$ cat config.mk
export PLATFORM = ihp-sg13g2
export DESIGN_NAME = pipe_sub_nbit
export DESIGN_NICKNAME = d
export VERILOG_FILES = /design/src/rtl/pipe_sub_nbit.sv
export SDC_FILE = /design/constraint.sdc
export NUM_CORES = 1
export LEC_CHECK = 0
export BUFFER_PORTS_ARGS = -buffer_cell sg13g2_buf_1
export CAP_MARGIN = 30
export CORE_MARGIN = 24
export CORE_UTILIZATION = 61
export CTS_BUF_LIST = sg13g2_buf_4
export DETAILED_ROUTE_END_ITERATION = 12
export GPL_TIMING_DRIVEN = 0
export PLACE_DENSITY = 0.86
export SLEW_MARGIN = 15
export SYNTH_ARGS = -nofsm -noshare
export SYNTH_HDL_FRONTEND = slang
export SYNTH_SLANG_ARGS = --single-unit
$ cat constraint.sdc
create_clock -name clk -period 1.8 [get_ports clk]
set_input_delay 0.09 -clock clk [delete_from_list [all_inputs] [get_ports clk]]
set_output_delay 0.09 -clock clk [all_outputs]
set_load 0.01 [all_outputs]
$ cat src/rtl/pipe_sub_nbit.sv
// Pipelined N-bit unsigned subtractor: SEG result bits per stage, ripple borrow between stages,
// optional clamp-to-zero on underflow, valid/ready flow control with a global stall enable.
module pipe_sub_nbit #(
   parameter int N   = 16,
   parameter int SEG = 4
) (
   input  logic         clk,
   input  logic         rst_n,
   input  logic         in_valid,
   output logic         in_ready,
   input  logic [N-1:0] a,
   input  logic [N-1:0] b,
   input  logic         bin,
   input  logic         sat_mode,
   output logic         out_valid,
   input  logic         out_ready,
   output logic [N-1:0] d,
   output logic         borrow,
   output logic         zero
);

   localparam int STAGES = N / SEG;

   logic                         en;
   logic [STAGES-1:0]            vld_q, brw_q, sat_q;
   logic [STAGES-1:0][N-1:0]     a_q, b_q, r_q;
   logic                         zero_q;

   logic [STAGES-1:0]            vld_n, brw_n, sat_n;
   logic [STAGES-1:0][N-1:0]     a_n, b_n, r_n;
   logic                         zero_n;

   // Index 0 is the input port, index k+1 is the register of stage k.
   logic [STAGES:0]              v_s, br_s, sat_s;
   logic [STAGES:0][N-1:0]       a_s, b_s, r_s;

   assign en        = !vld_q[STAGES-1] || out_ready;
   assign in_ready  = en;

   assign v_s   = {vld_q, in_valid};
   assign br_s  = {brw_q, bin};
   assign sat_s = {sat_q, sat_mode};
   assign a_s   = {a_q, a};
   assign b_s   = {b_q, b};
   assign r_s   = {r_q, {N{1'b0}}};

   always_comb begin
      logic [N-1:0] ra;
      logic         bw, xa, yb;
      ra     = '0;
      bw     = 1'b0;
      xa     = 1'b0;
      yb     = 1'b0;
      vld_n  = '0;
      brw_n  = '0;
      sat_n  = '0;
      a_n    = '0;
      b_n    = '0;
      r_n    = '0;
      zero_n = 1'b0;
      for (int k = 0; k < STAGES; k++) begin
         ra = r_s[k];
         bw = br_s[k];
         for (int j = 0; j < SEG; j++) begin
            xa = a_s[k][k*SEG+j];
            yb = b_s[k][k*SEG+j];
            ra[k*SEG+j] = xa ^ yb ^ bw;
            bw = (~xa & yb) | (~(xa ^ yb) & bw);
         end
         // Saturation and the zero flag are resolved in the last stage so outputs come straight from flops.
         if (k == STAGES-1) begin
            if (sat_s[k] && bw)
               ra = '0;
            zero_n = (ra == '0);
         end
         vld_n[k] = v_s[k];
         brw_n[k] = bw;
         sat_n[k] = sat_s[k];
         a_n[k]   = a_s[k];
         b_n[k]   = b_s[k];
         r_n[k]   = ra;
      end
   end

   always_ff @(posedge clk or negedge rst_n) begin
      if (!rst_n) begin
         vld_q  <= '0;
         brw_q  <= '0;
         sat_q  <= '0;
         a_q    <= '0;
         b_q    <= '0;
         r_q    <= '0;
         zero_q <= 1'b0;
      end else if (en) begin
         vld_q  <= vld_n;
         brw_q  <= brw_n;
         sat_q  <= sat_n;
         a_q    <= a_n;
         b_q    <= b_n;
         r_q    <= r_n;
         zero_q <= zero_n;
      end
   end

   assign out_valid = vld_q[STAGES-1];
   assign d         = r_q[STAGES-1];
   assign borrow    = brw_q[STAGES-1];
   assign zero      = zero_q;

endmodule

==> flow_summary_export.csv, run 1 <==
group,metric,value,unit
outcome,outcome,"complete, but fails checks",
outcome,violations,"fanout limit",
yosys,synth_nets,434,
worst_setup_path,r2r_cells,7,
global_routing,antenna_found_initial,0,
sta,final_max_slew_viol_count,0,
worst_setup_path,crit_path_top_delay_cell,"buf_1",
sta,rsz0062_at_grt,"false",
detailed_routing,routed_via_density,6.13,
yosys,yosysMostFrequentCell,"dfrbpq_1",
worst_setup_path,crit_type,"reg -> reg",
floorplanning,core,13100,µm²
hold_path,whs_endpoint,"brw_q[0]",
worst_setup_path,crit_arrival,1.74,ns
floorplanning,die-area,26900,µm²
worst_setup_path,reg2reg_from,"vld_q[3]",
sta,hold_slack,0.0667,ns
floorplanning,rows,30,
worst_setup_path,critical_path.max_stage_delay,0.26,ns
yosys,ys_seq_area_share,59.7,%
sta,setup_viol,0,
global_routing,grt_pass1_wl,23500,µm
yosys,synth-main-ff-cell,"dfrbpq_1",
placed_design,place_congestion,0.498,
placed_design,io_buffers,57,
yosys,netlist_instances,396,
sta,hold_viol_final,0,
yosys,yosys.area.top_type_share,59.7,%
worst_setup_path,endpoint_kind,"flip-flop",
sta,finalCriticalPeriod,1.57,ns
power,pwr-share-clk,11.0,%
clock_tree,tritoncts,"done",
sta,clock_skew,0.00872,ns
global_routing,grt_overflow,0,
detailed_routing,avgRoutedWirePerCell,27.7,µm
clock_tree,clkSlewWorstSetupHoldPaths,0.05,ns
clock_tree,cts-buffers-inserted,17,
yosys,yosysTopAreaCell,"dfrbpq_1",
detailed_routing,routed_wirelength,15000,µm
sta,tightest_slew,0.266,ns
yosys,syn-cell-area,8210,µm²
detailed_routing,ant_nets,0,
yosys,synth_common_cells,"dfrbpq_1 (100), mux2_1 (61), o21ai_1 (45)",
floorplanning,start_util,62.6,%
power,ir_worst_vdd,11.2,mV
layout,final_nets,569,
yosys,synth_seq_cells,100,
hold_path,holdPathStages,3,
floorplanning,die_h,164,µm
detailed_routing,firstDrtPassIters,4,
floorplanning,die_x,164,µm
power,cellPowerDensity,800,nW/µm²
worst_setup_path,start_kind,"flip-flop",
worst_setup_path,worstPathRequired,1.97,ns
clock_tree,clockBufferDepth,2,
layout,drive_above_1_share,4.99,%
worst_setup_path,crit_top_cell,"buf_1",
floorplanning,tap_cells,0,
power,p_comb_share,28.5,%
yosys,yosys_warnings,1,
hold_path,min_path_type,"in -> reg",
power,power_switching,1.94,mW
detailed_routing,dr.first_iter.drc_count,182,
sta,finalCritPeriodShare,87.0,%
placed_design,post-dp-hpwl,11400,µm
detailed_routing,drcViolationCount,0,
worst_setup_path,path_delay_family,"buffers and inverters",
sta,maxClockFrequency,639,MHz
power,p_int,5.75,mW
detailed_routing,vias,3318,
global_routing,grt_pass1_vias,3427,
global_routing,grt_max_degree,17,
hold_path,min_from,"b[3]",
clock_tree,clockRootBuffer,"buf_4",
job,cap_violations,0,
power,p_total,7.69,mW
clock_tree,cts.sinks,100,
clock_tree,clock_latency,0.29,ns
yosys,yosys-top-cells-area,"dfrbpq_1 (60%), mux2_1 (13%), o21ai_1 (5.0%)",
worst_setup_path,r2r_slack,0.23,ns
layout,antenna_cells,0,
clock_tree,cts_resized,0,
sta,slew_headroom,89.4,%
sta,drv_fanout,1,
layout,area_growth,17.0,%
clock_tree,htree_levels,4,
global_routing,grtUsageTotal,7.86,%
floorplanning,ioPinCount,58,
clock_tree,postCtsSetupRepairBufs,0,
power,p_seq_share,60.5,%
worst_setup_path,cp_cell_sequence,"nor2b_1 > buf_1 > buf_2 > buf_1 > buf_1 > buf_1 > mux2_1",
yosys,ys_types,30,
yosys,synth.avg_cell_area,20.7,µm²
worst_setup_path,path_buf_inv,5,
power,leakagePower,289,nW
power,p_sw_share,25.2,%
worst_setup_path,critPathMaxFanout,8,
worst_setup_path,r2r-end,"b_n[40]",
timing repair:
| action | 4_1_cts | 5_1_grt |
|---|---|---|
| endpoints found under the setup margin | 0 | 0 |
| hold buffers | 27 | 0 |
| hold endpoints to repair | 27 | 0 |
power by group through the flow:
stage	clock network, mW	logic [mW]	registers, mW
floorplan	0	1.60	4.55
global placement	0	1.98	4.66
detailed placement	0	2.14	4.69
CTS	0.860	2.19	4.66
global route	0.940	2.41	4.73
finish	0.847	2.19	4.65
flip-flops by register name, indices dropped and copies added, names as in the netlist:
name / count
r_q: 12
d: 16
vld_q: 4
zero: 1
brw_q: 4
r_n: 12
a_n: 24
b_n: 24
sat_q: 3
how the worst max path moves through the flow:
stage | start | end | depth (start not counted) | slack, ns
floorplan | b_n[60] | d[3] | 8 | 0.66
global route | vld_q[3] | vld_q[2] | 7 | 0.14
global placement | rst_n | d[10] | 1 | -0.77
CTS | vld_q[3] | a_n[29] | 7 | 0.24
finish | vld_q[3] | b_n[40] | 7 | 0.23
detailed placement | vld_q[3] | b_n[40] | 7 | 0.27
through the flow:
stage	cells	util [%]	TNS (ns)	cell area [µm²]	setup slack, ns
after floorplan	396	-	0	8210	0.664
after global placement	453	65.8	-75.45	8630	-0.765
after detailed placement	485	67.5	0	8860	0.266
after CTS	541	73.3	0	9610	0.238
after global routing	541	73.3	0	9610	0.136
final	541	73.3	0	9610	0.235
cell families after synthesis:
logic type	Yosys count	share of synthesized area (%)
AOI/OAI and AO/OA	66	7.91
xor gates and xnor gates	26	4.60
buffers and inverters	62	5.63
DFF	100	59.7
muxes	61	13.5
and+or+nand+nor	81	8.73
tightest hold or removal path, cell delays in order:
cell and delay, ns:
buf_1 0.07, nor2_1 0.09, a221oi_1 0.08
layout make-up:
type,count,area (µm²)
Fill cell,540,3510
Clock buffer,17,247
Buffer,33,299
Inverter,29,163
Multi-Input combinational cell,234,2850
Sequential cell,100,4900
Clock inverter,12,65.3
Timing Repair Buffer,116,1090
layout by cell type (no fill, tap or decap), types with 2 or more instances in the layout:
cell type | netlist | final
buf_1 | 27 | 116
inv_1 | 28 | 40
nand2b_1 | 7 | 7
dlygate4sd3_1 | 0 | 27
mux2_1 | 61 | 61
a21oi_1 | 10 | 10
nor2b_1 | 9 | 9
nor3_1 | 2 | 2
a221oi_1 | 7 | 7
nand3_1 | 14 | 14
nand2b_2 | 2 | 2
buf_8 | 3 | 3
a21o_1 | 3 | 3
buf_2 | 2 | 2
xnor2_1 | 20 | 20
nand2_1 | 22 | 22
xor2_1 | 6 | 6
dfrbpq_1 | 100 | 100
nor2_1 | 7 | 7
nor4_1 | 3 | 3
o21ai_1 | 45 | 45
buf_4 | 1 | 18
or2_1 | 4 | 4
and2_1 | 6 | 6
layer usage:
metal | up-vias | GRT usage, % | wire length, µm
Metal3 | 121 | 10.5 | 5640
Metal1 | 1694 | - | -
Metal2 | 1498 | 21.9 | 8580
Metal5 | - | 0 | 59
Metal4 | 5 | 0.442 | 691
Power figures use the tool's default switching activity.
==> run 2: changes to the inputs <==
--- a/config.mk
+++ b/config.mk
@@ -5,6 +5,7 @@
 export SDC_FILE = /design/constraint.sdc
 export NUM_CORES = 1
 export LEC_CHECK = 0
+export ABC_AREA = 1
 export BUFFER_PORTS_ARGS = -buffer_cell sg13g2_buf_1
 export CAP_MARGIN = 30
 export CORE_MARGIN = 24
==> flow_summary_export.csv, run 2 <==
group,metric,value,unit
outcome,outcome,"complete, but fails checks",
outcome,violations,"fanout limit",
global_routing,grtUsageTotal,8.09,%
sta,finalCriticalPeriod,1.62,ns
worst_setup_path,crit_arrival,1.80,ns
layout,fin_area,9500,µm²
clock_tree,clkSlewWorstSetupHoldPaths,0.05,ns
floorplanning,start_util,64.1,%
power,cellPowerDensity,815,nW/µm²
power,pwr-share-clk,10.8,%
floorplanning,ioPinCount,58,
clock_tree,cts_resized,0,
detailed_routing,wl_metal4,686,µm
worst_setup_path,worstPathRequired,1.97,ns
worst_setup_path,crit_path_top_delay_cell,"dfrbpq_1",
layout,final_nets,627,
worst_setup_path,crit_cells,17,
worst_setup_path,reg2reg_from,"a_n[60]",
detailed_routing,routed_via_density,5.66,
placed_design,place_inst,543,
floorplanning,rows,29,
detailed_routing,metal2Wirelength,8050,µm
layout,multiInputGateArea,2590,µm²
sta,finalCritPeriodShare,90.0,%
detailed_routing,firstDrtPassIters,6,
yosys,synth_mux_area_share,5.18,%
layout,layout_common_cells,"buf_1 (130), dfrbpq_1 (100), inv_1 (65)",
yosys,yosysMostFrequentCell,"dfrbpq_1",
yosys,synth_comb_area_leader,"compound AO/OA/AOI/OAI gates",
clock_tree,cts-buffers-inserted,17,
sta,drv_fanout,1,
power,p_total,7.74,mW
worst_setup_path,path_buf_inv,3,
layout,fillCellCount,501,
yosys,synth-compound-area-share,11.7,%
detailed_routing,avgRoutedWirePerCell,25.2,µm
worst_setup_path,r2r-end,"zero",
detailed_routing,vias,3390,
power,ir_worst_vdd,10.3,mV
yosys,ys_types,23,
clock_tree,htree_levels,4,
placed_design,place_congestion,0.516,
worst_setup_path,crit_top_cell,"nand2_2",
power,leakagePower,261,nW
sta,maxClockFrequency,617,MHz
global_routing,grt_pass1_wl,23800,µm
power,p_int,5.64,mW
layout,area_growth,17.9,%
placed_design,io_buffers,57,
yosys,synthSimpleGateAreaFrac,11.1,%
worst_setup_path,crit_type,"reg -> reg",
power,p_comb_share,29.8,%
layout,drive_above_1_share,4.67,%
placed_design,post-dp-hpwl,11800,µm
detailed_routing,dr.first_iter.drc_count,225,
job,cap_violations,0,
clock_tree,clock_latency,0.29,ns
clock_tree,tritoncts,"done",
yosys,synth-main-ff-cell,"dfrbpq_1",
sta,hold_viol_final,0,
power,power_switching,2.11,mW
layout,fin_cells,599,
global_routing,grt_pass1_vias,3618,
worst_setup_path,start_kind,"flip-flop",
layout,antenna_cells,0,
worst_setup_path,r2r_cells,17,
power,p_seq_share,59.4,%
sta,setup_viol,0,
yosys,yosys_warnings,1,
sta,slew_headroom,89.4,%
worst_setup_path,critPathMaxFanout,8,
global_routing,grt_overflow,0,
yosys,synth_seq_cells,100,
hold_path,min_from,"a[3]",
clock_tree,postCtsSetupRepairBufs,0,
yosys,yosys.area.top_type_share,60.8,%
layout,regArea,4900,µm²
floorplanning,die_x,163,µm
hold_path,holdPathStages,3,
detailed_routing,ant_nets,0,
hold_path,whs_endpoint,"brw_q[0]",
placed_design,placed_cell_area,8750,µm²
power,p_sw_share,27.2,%
detailed_routing,wl_metal3,6350,µm
sta,clock_skew,0.00547,ns
yosys,synth-xor-area-share,4.14,%
detailed_routing,drcViolationCount,0,
yosys,netlist_instances,448,
sta,final_max_slew_viol_count,0,
clock_tree,clockRootBuffer,"buf_4",
yosys,yosys-top-cells-area,"dfrbpq_1 (61%), mux2_1 (5.2%), a21oi_1 (4.7%)",
floorplanning,core,12600,µm²
yosys,synth_nets,486,
floorplanning,die-area,26600,µm²
worst_setup_path,path_delay_family,"simple AND/OR/NAND/NOR gates",
worst_setup_path,cp_cell_sequence,"inv_4 > nor2_2 > o21ai_1 > nand2_1 > nand2_2 > nand2_2 > nand2_2 > nand2_2 > nand2_2 > nand2_2 > buf_4 > buf_1 > o21ai_1 > nand2_1 > nor2_1 > nand3_1 > nand2_1",
detailed_routing,routed_wirelength,15100,µm
yosys,synth_common_cells,"dfrbpq_1 (100), inv_1 (53), a21oi_1 (42)",
sta,rsz0062_at_grt,"false",
worst_setup_path,r2r_slack,0.18,ns
yosys,yosysTopAreaCell,"dfrbpq_1",
hold_path,min_path_type,"in -> reg",
floorplanning,tap_cells,0,
sta,tightest_slew,0.265,ns
worst_setup_path,endpoint_kind,"flip-flop",
clock_tree,clockBufferDepth,2,
yosys,synth.avg_cell_area,18.0,µm²
yosys,ys_seq_area_share,60.8,%
clock_tree,cts.sinks,100,
worst_setup_path,critical_path.max_stage_delay,0.21,ns
global_routing,grt_max_degree,17,
yosys,syn-cell-area,8060,µm²
layout,final_common_cell,"buf_1",
floorplanning,die_h,163,µm
global_routing,antenna_found_initial,0,
clock_tree,ctsHoldBuffers,26,
## run 2: area by class of cell
cell class | count | area share (%)
clock inverters | 12 | 0.687
multi-input cells | 257 | 27.2
clock buffers | 17 | 2.60
flip-flops and latches | 100 | 51.5
inverters | 55 | 3.23
plain buffers | 36 | 2.83
repair buffers | 122 | 11.9
## run 2: worst max-delay path by stage
stage	to	start
floorplan	zero	a_n[60]
global placement	a_n[28]	rst_n
global route	zero	a_n[60]
detailed placement	zero	a_n[60]
CTS	zero	a_n[60]
finish	zero	a_n[60]
## run 2: tightest hold or removal path: cells and delay by family
kind            cells  cell delay [ns]
compound gates      1             0.05
simple gates        1             0.07
buf+inv             1             0.06
## run 2: logic make-up (layout without fill, tap and decap cells)
logic type                count (synthesis)  after routing
AOI/OAI and AO/OA                        99             99
and+or+nand+nor                         112            112
muxes                                    23             23
buffers and inverters                    91            242
DFF                                     100            100
xor gates and xnor gates                 23             23
## run 2: metal layers
layer,global-route usage [%],vias up,share of wire (%)
Metal5,0,-,0
Metal4,0.223,0,4.5
Metal3,12.1,92,42
Metal2,21.1,1483,53
Metal1,-,1815,-
## run 2: through the flow
step	setup TNS (ns)	hold WS [ns]	util [%]	setup slack, ns
2_1_floorplan	0	0.187	-	0.611
3_3_place_gp	-75.90	0.265	67.4	-0.778
3_5_place_dp	0	0.267	69.6	0.220
4_1_cts	0	0.00783	75.4	0.193
5_1_grt	0	0.00349	75.6	0.0450
6_report	0	0.0289	75.6	0.179
## run 2: power groups by stage
stage,registers [mW],logic (mW),clock network (mW)
finish,4.60,2.31,0.838
global route,4.67,2.57,0.938
CTS,4.60,2.31,0.850
detailed placement,4.64,2.26,0
global placement,4.62,2.06,0
floorplan,4.54,1.60,0
==> run 3: changes to the inputs <==
--- a/config.mk
+++ b/config.mk
@@ -9,11 +9,11 @@
 export BUFFER_PORTS_ARGS = -buffer_cell sg13g2_buf_1
 export CAP_MARGIN = 30
 export CORE_MARGIN = 24
-export CORE_UTILIZATION = 61
+export CORE_UTILIZATION = 55
 export CTS_BUF_LIST = sg13g2_buf_4
 export DETAILED_ROUTE_END_ITERATION = 12
 export GPL_TIMING_DRIVEN = 0
-export PLACE_DENSITY = 0.86
+export PLACE_DENSITY = 0.9
 export SLEW_MARGIN = 15
 export SYNTH_ARGS = -nofsm -noshare
 export SYNTH_HDL_FRONTEND = slang
==> flow_summary_export.csv, run 3 (synthesis gave the netlist of run 2 again) <==
group,metric,value,unit
outcome,outcome,"complete, but fails checks",
placed_design,place_congestion,0.514,
clock_tree,cts.sinks,100,
floorplanning,ioPinCount,58,
layout,drive_above_1_share,4.98,%
worst_setup_path,crit_type,"reg -> out",
layout,layout_common_cells,"buf_1 (130), dfrbpq_1 (100), inv_1 (65)",
clock_tree,clock_latency,0.30,ns
detailed_routing,routed_wirelength,15300,µm
detailed_routing,routed_via_density,5.75,
detailed_routing,avgRoutedWirePerCell,25.4,µm
power,pwr-share-clk,11.0,%
sta,final_max_slew_viol_count,0,
power,ir_worst_vdd,9.63,mV
sta,rsz0062_at_grt,"false",
clock_tree,cts-buffers-inserted,17,
sta,maxClockFrequency,613,MHz
sta,slew_headroom,88.7,%
sta,finalCritPeriodShare,90.6,%
placed_design,placed_cell_area,8770,µm²
power,leakagePower,355,nW
clock_tree,clkSlewWorstSetupHoldPaths,0.05,ns
worst_setup_path,crit_top_cell,"buf_1",
placed_design,place_ws,0.260,ns
detailed_routing,firstDrtPassIters,4,
worst_setup_path,crit_arrival,1.54,ns
power,p_sw_share,27.3,%
clock_tree,htree_levels,4,
floorplanning,tap_cells,0,
job,cap_violations,0,
detailed_routing,drcViolationCount,0,
outcome,violations,"fanout limit",
worst_setup_path,critical_path.max_stage_delay,0.18,ns
placed_design,post-dp-hpwl,11800,µm
layout,fillCellCount,642,
placed_design,io_buffers,57,
floorplanning,start_util,56.9,%
layout,fin_area,9550,µm²
detailed_routing,ant_nets,0,
detailed_routing,vias,3462,
layout,post-route-util,67.4,%
sta,clock_skew,0.0124,ns
worst_setup_path,cp_cell_sequence,"nor2b_1 > buf_1 > buf_1 > inv_1 > buf_1 > buf_4 > buf_1 > buf_4 > buf_1",
sta,setup_viol,0,
power,power_switching,2.12,mW
worst_setup_path,worstPathRequired,1.71,ns
clock_tree,clockBufferDepth,2,
power,cellPowerDensity,813,nW/µm²
sta,setup_tns,0,ns
sta,drv_fanout,1,
layout,antenna_cells,0,
sta,fin_ws,0.170,ns
floorplanning,core,14200,µm²
detailed_routing,dr.first_iter.drc_count,199,
global_routing,grt_pass1_vias,3665,
floorplanning,die_x,169,µm
layout,final_common_cell,"buf_1",
clock_tree,clockRootBuffer,"buf_4",
sta,finalCriticalPeriod,1.63,ns
sta,tightest_slew,0.284,ns
floorplanning,die_h,169,µm
hold_path,min_path_type,"in -> reg",
floorplanning,rows,31,
clock_tree,tritoncts,"done",
worst_setup_path,endpoint_kind,"output port",
global_routing,grt_overflow,0,
floorplanning,die-area,28600,µm²
layout,final_nets,630,
worst_setup_path,critPathMaxFanout,8,
worst_setup_path,crit_path_top_delay_cell,"dfrbpq_1",
global_routing,grt_max_degree,17,
power,p_int,5.64,mW
sta,hold_viol_final,0,
global_routing,antenna_found_initial,0,
sta,hold_slack,0.0950,ns
global_routing,grtUsageTotal,7.51,%
layout,area_growth,18.5,%
power,p_comb_share,29.9,%
power,p_seq_share,59.1,%
global_routing,grt_pass1_wl,24300,µm
worst_setup_path,start_kind,"flip-flop",
## run 3: changes by cell type in the layout (fill, tap and decap cells not counted), sizes merged
cell	change
dlygate4sd3	+1
buf	+2
## run 3: worst max-delay path, delay by kind of cell, from the launching register on
family / cells / cell delay [ns]
buf+inv: 8 / 1.01
simple gates: 1 / 0.07
flops: 1 / 0.18
## run 3: area by class of cell
class / instances / area, µm² / area share, %
Inverter: 55 / 307 / 3.21
Multi-Input combinational cell: 257 / 2590 / 27.1
Buffer: 36 / 269 / 2.81
Clock inverter: 12 / 65.3 / 0.684
Sequential cell: 100 / 4900 / 51.3
Timing Repair Buffer: 125 / 1180 / 12.3
Clock buffer: 17 / 247 / 2.58
## run 3: metal layers
metal	global-route usage (%)	routed length, µm
Metal2	19.3	8040
Metal3	11.4	6490
Metal4	0.173	747
Metal5	0	20
## run 3: repair_timing
item | CTS | global route
endpoints found under the hold margin | 27 | 0
setup buffers | 0 | 0
hold buffers | 28 | 0
resized for setup | 1 | 3
gates cloned | 0 | 0
setup endpoints to repair | 1 | 1
## run 3: power by group through the flow
stage | combinational [mW] | clock, mW | sequential (mW)
after floorplan | 1.60 | 0 | 4.54
after global placement | 2.06 | 0 | 4.61
after detailed placement | 2.26 | 0 | 4.63
after CTS | 2.31 | 0.865 | 4.59
after global routing | 2.61 | 0.941 | 4.66
final | 2.32 | 0.856 | 4.59
## run 3: worst paths after layout
check                         start       end  slack, ns  cells after the start
hold reg to reg            vld_q[2]  vld_q[3]       0.29                      1
setup / recovery           vld_q[3]  in_ready       0.17                      9
max in group asynchronous     rst_n   r_n[16]       1.16                      4
hold / removal                  bin   r_n[16]        0.1                      4
setup reg to reg           vld_q[3]     d[11]       0.23                      8
min in group asynchronous     rst_n   r_n[34]       0.26                      3
## run 3: metrics by stage
stage | power, mW | cells
2_1_floorplan | 6.13 | 448
3_3_place_gp | 6.68 | 505
3_5_place_dp | 6.89 | 545
4_1_cts | 7.76 | 602
5_1_grt | 8.21 | 602
6_report | 7.77 | 602
